==> src/rtl/ddr_lane_pkg.sv <==
// Shared types and sizing helpers for the DDR lane scheduler.
package ddr_lane_pkg;

    typedef enum logic {
        IDLE  = 1'b0,
        SHIFT = 1'b1
    } state_t;

    localparam int DEF_N_REQ  = 4;
    localparam int DEF_WORD_W = 8;
    localparam int SRC_W      = $clog2(DEF_N_REQ);
    localparam int BEATS      = DEF_WORD_W / 2;

    // Two bits leave the lane per clock, so a word takes half its width in beats.
    function automatic int beats_of(input int word_w);
        return word_w / 2;
    endfunction

endpackage

==> src/rtl/rr_arbiter.sv <==
// Combinational round-robin arbiter: searches upward from the slot after last_grant.
module rr_arbiter
#(
    parameter int N_REQ = 4
) (
    input  logic [N_REQ-1:0]         req,
    input  logic [$clog2(N_REQ)-1:0] last_grant,
    output logic [N_REQ-1:0]         gnt,
    output logic [$clog2(N_REQ)-1:0] gnt_idx
);
    localparam int IDX_W = $clog2(N_REQ);

    always_comb begin
        gnt     = '0;
        gnt_idx = '0;
        for (int i = 1; i <= N_REQ; i++) begin
            if (req[IDX_W'((int'(last_grant) + i) % N_REQ)] && gnt == '0) begin
                gnt[IDX_W'((int'(last_grant) + i) % N_REQ)] = 1'b1;
                gnt_idx = IDX_W'((int'(last_grant) + i) % N_REQ);
            end
        end
    end

endmodule

==> src/rtl/ddr_lane_sched.sv <==
// Round-robin scheduler that serialises one requester word at a time onto a
// two-bit-per-clock (rise/fall) lane, MSB first, with back-to-back words.
module ddr_lane_sched
    import ddr_lane_pkg::*;
#(
    parameter int N_REQ  = DEF_N_REQ,
    parameter int WORD_W = DEF_WORD_W
) (
    input  logic                      clk,
    input  logic                      rst,
    input  logic [N_REQ-1:0]          req_valid,
    input  logic [N_REQ*WORD_W-1:0]   req_data,
    output logic [N_REQ-1:0]          req_ready,
    output logic                      lane_rise,
    output logic                      lane_fall,
    output logic                      lane_en,
    output logic [$clog2(N_REQ)-1:0]  lane_src,
    output logic                      busy
);
    localparam int SRC_BITS = $clog2(N_REQ);
    localparam int BEAT_N   = beats_of(WORD_W);
    localparam int CNT_W    = $clog2(BEAT_N);
    localparam logic [CNT_W-1:0] LAST_BEAT = CNT_W'(BEAT_N - 1);

    state_t              state;
    logic [CNT_W-1:0]    beat;
    logic [WORD_W-1:0]   shift_q;
    logic [SRC_BITS-1:0] last_grant;
    logic [N_REQ-1:0]    gnt;
    logic [SRC_BITS-1:0] gnt_idx;
    logic [WORD_W-1:0]   gnt_word;
    logic                accept_window;
    logic                accept;

    rr_arbiter #(.N_REQ(N_REQ)) u_arb (
        .req        (req_valid),
        .last_grant (last_grant),
        .gnt        (gnt),
        .gnt_idx    (gnt_idx)
    );

    // Accepting on the last beat is what removes the bubble between words.
    assign accept_window = (state == IDLE) || (state == SHIFT && beat == LAST_BEAT);
    assign accept        = accept_window && (|req_valid) && !rst;
    assign req_ready     = accept ? gnt : '0;
    assign gnt_word      = req_data[gnt_idx*WORD_W +: WORD_W];

    // The lane bits come straight from flops; shift_q holds the beats not yet shown.
    always_ff @(posedge clk or posedge rst) begin
        if (rst) begin
            state      <= IDLE;
            beat       <= '0;
            shift_q    <= '0;
            last_grant <= SRC_BITS'(N_REQ - 1);
            lane_rise  <= 1'b0;
            lane_fall  <= 1'b0;
            lane_en    <= 1'b0;
            lane_src   <= '0;
            busy       <= 1'b0;
        end else if (accept) begin
            state      <= SHIFT;
            busy       <= 1'b1;
            beat       <= '0;
            shift_q    <= gnt_word << 2;
            lane_rise  <= gnt_word[WORD_W-1];
            lane_fall  <= gnt_word[WORD_W-2];
            lane_en    <= 1'b1;
            lane_src   <= gnt_idx;
            last_grant <= gnt_idx;
        end else if (state == SHIFT) begin
            if (beat == LAST_BEAT) begin
                state     <= IDLE;
                busy      <= 1'b0;
                beat      <= '0;
                lane_en   <= 1'b0;
                lane_rise <= 1'b0;
                lane_fall <= 1'b0;
            end else begin
                beat      <= beat + 1'b1;
                lane_rise <= shift_q[WORD_W-1];
                lane_fall <= shift_q[WORD_W-2];
                shift_q   <= shift_q << 2;
            end
        end
    end

endmodule

==> config.mk <==
export PLATFORM = ihp-sg13g2
export DESIGN_NAME = ddr_lane_sched
export DESIGN_NICKNAME = d
export VERILOG_FILES = /design/src/rtl/ddr_lane_pkg.sv /design/src/rtl/rr_arbiter.sv /design/src/rtl/ddr_lane_sched.sv
export SDC_FILE = /design/constraint.sdc
export NUM_CORES = 1
export LEC_CHECK = 0
export BUFFER_PORTS_ARGS = -buffer_cell sg13g2_buf_2
export CAP_MARGIN = 20
export CELL_PAD_IN_SITES_DETAIL_PLACEMENT = 1
export CELL_PAD_IN_SITES_GLOBAL_PLACEMENT = 2
export CORE_MARGIN = 24
export CORE_UTILIZATION = 33
export DETAILED_ROUTE_END_ITERATION = 7
export GPL_TIMING_DRIVEN = 0
export MAX_ROUTING_LAYER = Metal4
export PLACE_DENSITY = 0.95
export SETUP_SLACK_MARGIN = 0.5
export SYNTH_ARGS = -nofsm -noshare
export SYNTH_HDL_FRONTEND = slang
export SYNTH_SLANG_ARGS = --single-unit
export TNS_END_PERCENT = 10
==> constraint.sdc <==
create_clock -name clk -period 3 [get_ports clk]
set_input_delay 0.3 -clock clk [delete_from_list [all_inputs] [get_ports clk]]
set_output_delay 0.3 -clock clk [all_outputs]
set_load 0.02 [all_outputs]
== Word level (Yosys, flattened, before mapping) ==
Cells that the tools add are included.
Word-level totals
  bits in registers: 18
  input port bits: 38
Cells by class
  add/subtract/negate cells: 5
  $lt $le $gt $ge: 8
  eq/ne operators: 2
  shifts and indexed selects: 1
  multiplexer cells: 47
  bitwise operators: 4
  reduce and logical (&&, ||, !) cells: 20
Operator list (number)
  $shiftx A32 B6 Y8: 1
  $mux W1: 24
  $mux W8: 3
  $mux W4: 5
  $lt A2 B4 Y1 const B: 4
  $mux W2: 7
  $logic_not A4 Y1: 3
  $or A4 B4 Y4: 3
  $logic_and A1 B1 Y1: 10
  $bmux W1 S2: 4
  $demux W1 S2: 4
  $ge A2 B1 Y1 const B: 4
  $add A2 B1 Y2 const B: 3
  $add A2 B2 Y2 const B: 2
  $reduce_and A2 Y1: 2
  $reduce_bool A2 Y1: 2
  $reduce_or A4 Y1: 1
  $eq A2 B2 Y1 const B: 1
  $ne A2 B2 Y1 const B: 1
  $logic_not A1 Y1: 1
  $logic_or A1 B1 Y1: 1
  $not A1 Y1: 1

== Depth between registers and ports, before layout ==
Gate-level depths: netlist of run 1.
  word-level depth: 17
  gate-level depth with buffers: 7
  mapped depth without buffers: 6

== Cells and area by module ==
From an unflattened synthesis of run 1, not the netlist that was laid out.
Second synthesis, totals
  cells, all modules: 109
  area, all modules: 1861.3 sq um
Modules (own cells, without submodules)
  ddr_lane_sched: instances 1, cells each 94, area each 1736.2 sq um
  rr_arbiter: instances 1, cells each 15, area each 125.2 sq um

== Worst setup path after synthesis of run 1 ==
No wires, ideal clock.
  kind: input port to output port
  from: input port req_valid[2]
  to: output port req_ready[0]
  arrival time: 0.905 ns
  data required time: 2.700 ns
  slack: 1.795 ns
  stages: 5
  buffers on the path: 1
  cell sequence: nor2_1 > a21oi_1 > nand2b_1 > buf_2 > nor2_1
Between the ends
  word-level cells in the longest chain between the ends: 14
  elaborated cells on any way between the ends: 29
  those cells by class: mux: 17; bitwise: 3; reduce/logical: 9
Ends and longest elaborated chain
  start: declaration: RTL line ddr_lane_sched.sv:11  | input logic [N_REQ-1:0] req_valid,
  $bmux W1 S2: RTL line rr_arbiter.sv:17  | if (req[IDX_W'((int'(last_grant) + i) % N_REQ)] && gnt == '0) begin
  $mux W1 (implied by the code) (2 in series): RTL line rr_arbiter.sv:17
  $mux W4: RTL line rr_arbiter.sv:17
  $logic_not A4 Y1: RTL line rr_arbiter.sv:17
  $logic_and A1 B1 Y1: RTL line rr_arbiter.sv:17
  $mux W4: RTL line rr_arbiter.sv:17
  $logic_not A4 Y1: RTL line rr_arbiter.sv:17
  $logic_and A1 B1 Y1: RTL line rr_arbiter.sv:17
  $mux W4: RTL line rr_arbiter.sv:17
  $logic_not A4 Y1: RTL line rr_arbiter.sv:17
  $logic_and A1 B1 Y1: RTL line rr_arbiter.sv:17
  $mux W4: RTL line rr_arbiter.sv:17
  $mux W4 *: RTL line ddr_lane_sched.sv:45  | assign req_ready = accept ? gnt : '0;
  end: declaration: RTL line ddr_lane_sched.sv:13  | output logic [N_REQ-1:0] req_ready,
Mark *: on every way between the ends. The rest lies on a longest branch, timed or not. The select of a mux whose other input is x is not followed.

== Final worst setup path of run 1 ==
  from: input port req_valid[0]
  to: output port req_ready[0]
Same word-level chain as after synthesis.

==> flow_summary.ini, run 1 <==
[place]
place_congestion = 0.634
port_buffers = 45
placed_cells = 155
hpwl_mm = 4.14
postPlaceCellArea_um2 = 2270

[timing]
finalMaxSlewViolations = 0
tightest_slew_ps = 249
clock_skew_ps = 6.17
period_minus_slack_ps = 1560
setup_tns_ps = 0
fin_crit_sh_pct = 52.1
drv_fanout = 0
fmax_mhz = 640
rsz0062_at_grt = false
hold_viol = 0
setup_viol = 0
max_slew_margin_pct = 90.1

[worst_setup_path]
cp-endpoint = req_ready[0]
reg2reg_to = shift_q[4]
cp.arrival_ps = 1260
timing.critical_path.to_type = primary output
reg2reg_depth = 8
worstSetupStartpointType = input pin
critPathKind = in -> out
required_ps = 2700
crit_path_max_fanout = 8
r2r_start = last_grant[0]
reg2reg_setup_slack_ps = 1550
startpoint = req_valid[0]

[route]
wl_per_cell_um = 29.5
viasPerCell = 5.61
drt_wl_total_mm = 4.73
drt-initial-drc-count = 25
via_count = 898
remaining_drc_errors = 0
detail-route-antenna-nets = 0
first_pass_iters = 2

[run_status]
outcome = complete, no violations

[clock_tree]
clkTransAtPathRegs_ps = 40
cts_tree = built
clk_latency_ps = 180
cts_made_buffers = 5
cts_sinks = 16
cts_setup_buffers = 0
postCtsResizedCells = 0
clock-root-buffer = buf_4
ctsHoldBuffers = 0
htreeDepth = 2
clockBufferDepth = 2

[grt]
grt_overflow = 0
grt_usage_pct = 6.55
grt_pass1_wl_mm = 7.45
grt_use_metal3_pct = 6.50
grt_start_max_net_pins = 9
antenna_found_initial = 0
use_metal2_pct = 13.2
grt.busiest_layer = Metal2
grt_pass1_vias = 1057
grtUsagemetal4_pct = 0

[yosys]
yosysMostFrequentCell = dfrbpq_1
avgSynthCellArea_um2 = 17.6
synth_top_area_share_pct = 43.3
ys_types = 20
syn_area_um2 = 1810
netlist_top_cells_area = dfrbpq_1 43%, mux4_1 15%, o21ai_1 6.5%
yosysSeqAreaShare_pct = 43.3
synth_ff_type = dfrbpq_1
ys_seq_elements = 16
ys.warnings.count = 1
yosysTopAreaCell = dfrbpq_1
synth_commonest_cells = 16 x dfrbpq_1, 13 x o21ai_1, 10 x a21oi_1, 9 x inv_1, 9 x nor2b_1
netlist_instances = 103

[flow_run]
max-cap-violations = 0

[layout]
utilization_pct = 46.6
final_layout_size_suffix_gt1_share_pct = 36.3
num-nets-final = 200
fin_cells = 160
nFillCells = 367
design_area_um2 = 2340
syn2layout_area_growth_pct = 29.4
antenna_cells = 0

[floorplan]
num_io_pins = 48
num_rows = 18
die_y_um = 122
design.core.area_um2 = 5030
fp.dieW_um = 122
dieArea_um2 = 14900
tapCellCount = 0
initial_core_util_pct = 36.0

[power]
total_power_uw = 845
peakVddDrop_mv = 1.94
power_density_nw_per_um2 = 361
power_leakage_nw = 165

[worst_hold_path]
worst_hold_path_type = reg -> reg
cell type report:
type	instances	area, µm²	share of cell area [%]
Clock buffer	5	72.6	3.10
Timing Repair Buffer	51	452	19.3
Tie cell	2	14.5	0.620
Sequential cell	16	784	33.5
Multi-Input combinational cell	69	862	36.8
Buffer	8	109	4.65
Inverter	9	49.0	2.09
metal layers:
metal / vias to the layer above / routed length, µm / share of wire [%]
Metal5: - / 0 / 0
Metal4: 0 / 5 / 0.11
Metal3: 2 / 1780 / 38
Metal2: 410 / 2940 / 62
Metal1: 486 / - / -
placed cells by master (no fill, tap or decap), types with 5 or more instances in the layout:
cell type	netlist	routed
a21oi_1	10	10
inv_1	9	9
buf_4	0	5
nor2b_1	9	9
buf_1	4	10
buf_2	1	46
nand2_1	7	7
nor2_1	8	8
dfrbpq_1	16	16
o21ai_1	13	13
mux4_1	7	7
state kept, by name (all words and copies together), names as in the netlist:
register and cells:
busy 1, state 1, lane_rise 1, lane_fall 1, shift_q 6, last_grant 2
lane_src 2, beat 2
through the flow:
| step | hold WS [ps] | setup WS (ps) |
|---|---|---|
| after floorplan | 260 | 1800 |
| after global placement | 270 | 1580 |
| after detailed placement | 282 | 1430 |
| after CTS | 288 | 1420 |
| after global routing | 303 | 1260 |
| final | 286 | 1440 |
power breakdown:
group / switching, mW / internal, mW / total, mW
sequential: 0.0347 / 0.409 / 0.444
clock: 0.0479 / 0.0610 / 0.109
combinational: 0.147 / 0.146 / 0.292
total: 0.229 / 0.616 / 0.845
kinds of logic (layout without fill, tap and decap cells):
kind of cell | Yosys count | after routing | share of synthesized area [%]
AND/OR/NAND/NOR | 30 | 30 | 13.8
AO/OA/AOI/OAI | 28 | 28 | 14.7
buffers and inverters | 17 | 73 | 8.72
flip-flops | 16 | 16 | 43.3
multiplexers | 11 | 11 | 19.0
other | 1 | 2 | 0.401
critical path: stages:
cell and delay (ps):
buf_2 90, nor2_2 60, a21oi_1 210, nand2b_1 120
buf_2 110, buf_1 160, nor2_1 90, buf_2 120
worst min path at each step:
stage                     start     endpoint  slack, ps  cells past startpoint
global placement     shift_q[2]   shift_q[4]        270                      2
CTS                  shift_q[5]   shift_q[7]        290                      2
detailed placement  lane_src[0]  lane_src[0]        280                      2
global route         shift_q[5]   shift_q[7]        300                      2
finish               shift_q[5]   shift_q[7]        290                      2
floorplan            shift_q[2]   shift_q[4]        260                      2
Power figures use the tool's default switching activity.
==> inputs of run 2 (changes only) <==
--- a/config.mk
+++ b/config.mk
@@ -10,11 +10,11 @@
 export CELL_PAD_IN_SITES_DETAIL_PLACEMENT = 1
 export CELL_PAD_IN_SITES_GLOBAL_PLACEMENT = 2
 export CORE_MARGIN = 24
-export CORE_UTILIZATION = 33
+export CORE_UTILIZATION = 27
 export DETAILED_ROUTE_END_ITERATION = 7
 export GPL_TIMING_DRIVEN = 0
 export MAX_ROUTING_LAYER = Metal4
-export PLACE_DENSITY = 0.95
+export PLACE_DENSITY = 0.86
 export SETUP_SLACK_MARGIN = 0.5
 export SYNTH_ARGS = -nofsm -noshare
 export SYNTH_HDL_FRONTEND = slang
==> constraint.sdc (replaced) <==
create_clock -name clk -period 1.31 [get_ports clk]
set_input_delay 0.131 -clock clk [delete_from_list [all_inputs] [get_ports clk]]
set_output_delay 0.131 -clock clk [all_outputs]
set_load 0.02 [all_outputs]
==> run 2 against run 1 <==
Combinational power grew to 2.6 times the previous value. First-iteration DRC count rose by 130%. Die area increased by 13%. Clock skew decreased by 3.7 ps. Global-route usage fell by 0.92 points. Register-to-register slack got worse by 1400 ps. Critical path depth is the same. Clock power rose by 130%. Highest routed layer unchanged.
==> flow_summary.ini, run 2 (synthesis gave the netlist of run 1 again) <==
[run_status]
outcome = complete, no violations

[power]
power_density_nw_per_um2 = 828
power_leakage_nw = 250
peakVddDrop_mv = 4.69

[grt]
grt_pass1_wl_mm = 7.43
grt_overflow = 0
grt_usage_pct = 5.62
grt_pass1_vias = 1020
antenna_found_initial = 0
grt_start_max_net_pins = 9

[layout]
largest_reg_flops = 6
syn2layout_area_growth_pct = 35.3
nFillCells = 480
final_layout_size_suffix_gt1_share_pct = 40.2
largest-register = shift_q
final_common_cell = buf_2
fin_cells = 164
num-nets-final = 204
layout_common_cells = 46 x buf_2, 14 x dfrbpq_1, 13 x o21ai_1, 11 x buf_1, 9 x nor2b_1
antenna_cells = 0
design_area_um2 = 2450

[timing]
period_minus_slack_ps = 1120
clock_skew_ps = 2.51
hold_ws_ps = 235
drv_fanout = 0
rsz0062_at_grt = true
tightest_slew_ps = 239
timing.final.ws_setup_ps = 187
fin_crit_sh_pct = 85.8
fmax_mhz = 890
hold_viol = 0
max_slew_margin_pct = 90.5
setup_viol = 0
finalMaxSlewViolations = 0
setup_tns_ps = 0

[floorplan]
initial_core_util_pct = 28.0
die_y_um = 130
fp.dieW_um = 130
tapCellCount = 0
design.core.area_um2 = 6480
num_io_pins = 48
num_rows = 21
dieArea_um2 = 16900

[place]
placed_cells = 155
place_congestion = 0.613
postPlaceCellArea_um2 = 2270
hpwl_mm = 4.13
pre_cts_ws_ps = -161
port_buffers = 45

[worst_setup_path]
crit_family = compound AO/OA/AOI/OAI gates
critPathKind = reg -> reg
cp.depth = 8
worstSetupStartpointType = register
crit_path_max_fanout = 8
reg2reg_setup_slack_ps = 190
cp_slowest_cell = dfrbpq_2
timing.critical_path.to_type = register
critPathBufInv = 2
reg2reg_to = shift_q[5]
startpoint = last_grant[0]
critPathMaxStageDelay_ps = 190
cp.arrival_ps = 1190
reg2reg_depth = 8
path_cells = nor2b_1 -> a21oi_1 -> o21ai_1 -> buf_8 -> buf_16 -> mux2_2 -> nor2b_1 -> o21ai_1
cp-endpoint = shift_q[5]
required_ps = 1380
r2r_start = last_grant[0]

[route]
via_count = 918
remaining_drc_errors = 0
detail-route-antenna-nets = 0
first_pass_iters = 4
drt_wl_total_mm = 4.84
wl_per_cell_um = 29.5
drt-initial-drc-count = 57
viasPerCell = 5.60

[clock_tree]
cts_tree = built
cts_made_buffers = 5
clockBufferDepth = 2
clock-root-buffer = buf_4
cts_sinks = 16
clk_latency_ps = 180
clkTransAtPathRegs_ps = 40
htreeDepth = 2

[worst_hold_path]
hp-start = rst
worst_hold_path_type = in -> reg

[flow_run]
max-cap-violations = 0
-- run 2: final cells by class --
| cell class | instances | area (µm²) | area share, % |
|---|---|---|---|
| Sequential cell | 16 | 787 | 32.1 |
| Multi-Input combinational cell | 69 | 873 | 35.6 |
| Clock buffer | 5 | 72.6 | 2.96 |
| Timing Repair Buffer | 55 | 543 | 22.1 |
| Tie cell | 2 | 14.5 | 0.593 |
| Buffer | 8 | 109 | 4.44 |
| Inverter | 9 | 50.8 | 2.07 |
-- run 2: worst min-delay path by stage --
stage / cells after the start / endpoint
6_report: 3 / state
5_1_grt: 3 / state
4_1_cts: 3 / state
3_5_place_dp: 2 / shift_q[4]
3_3_place_gp: 2 / shift_q[4]
2_1_floorplan: 2 / shift_q[4]
-- run 2: worst min-delay path: cells and delay by family --
family,cells,cell delay [ps]
AOI/OAI and AO/OA,1,60
buffers and inverters,1,70
and+or+nand+nor,1,110
-- run 2: through the flow --
stage,power (mW),util [%]
floorplan,1.46,-
global placement,1.65,34.4
detailed placement,1.70,35.0
CTS,2.05,37.8
global route,2.16,37.8
finish,2.03,37.8
-- run 2: power by group --
group	switching, mW	internal [mW]
registers	0.0759	0.943
clock network	0.109	0.140
logic	0.360	0.400
total	0.545	1.48
-- run 2: repair_timing --
action / CTS / global route
setup buffers: 4 / 0
hold buffers: 0 / 0
hold endpoints to repair: 0 / 0
pin swaps: 2 / 0
resized for setup: 13 / 0
endpoints found under the setup margin: 16 / 16
-- run 2: metal layers --
metal	up-vias	track usage [%]	wire (µm)
Metal1	495	-	-
Metal2	412	11.4	2890
Metal3	11	5.49	1840
Metal4	0	0	113
Metal5	-	-	0
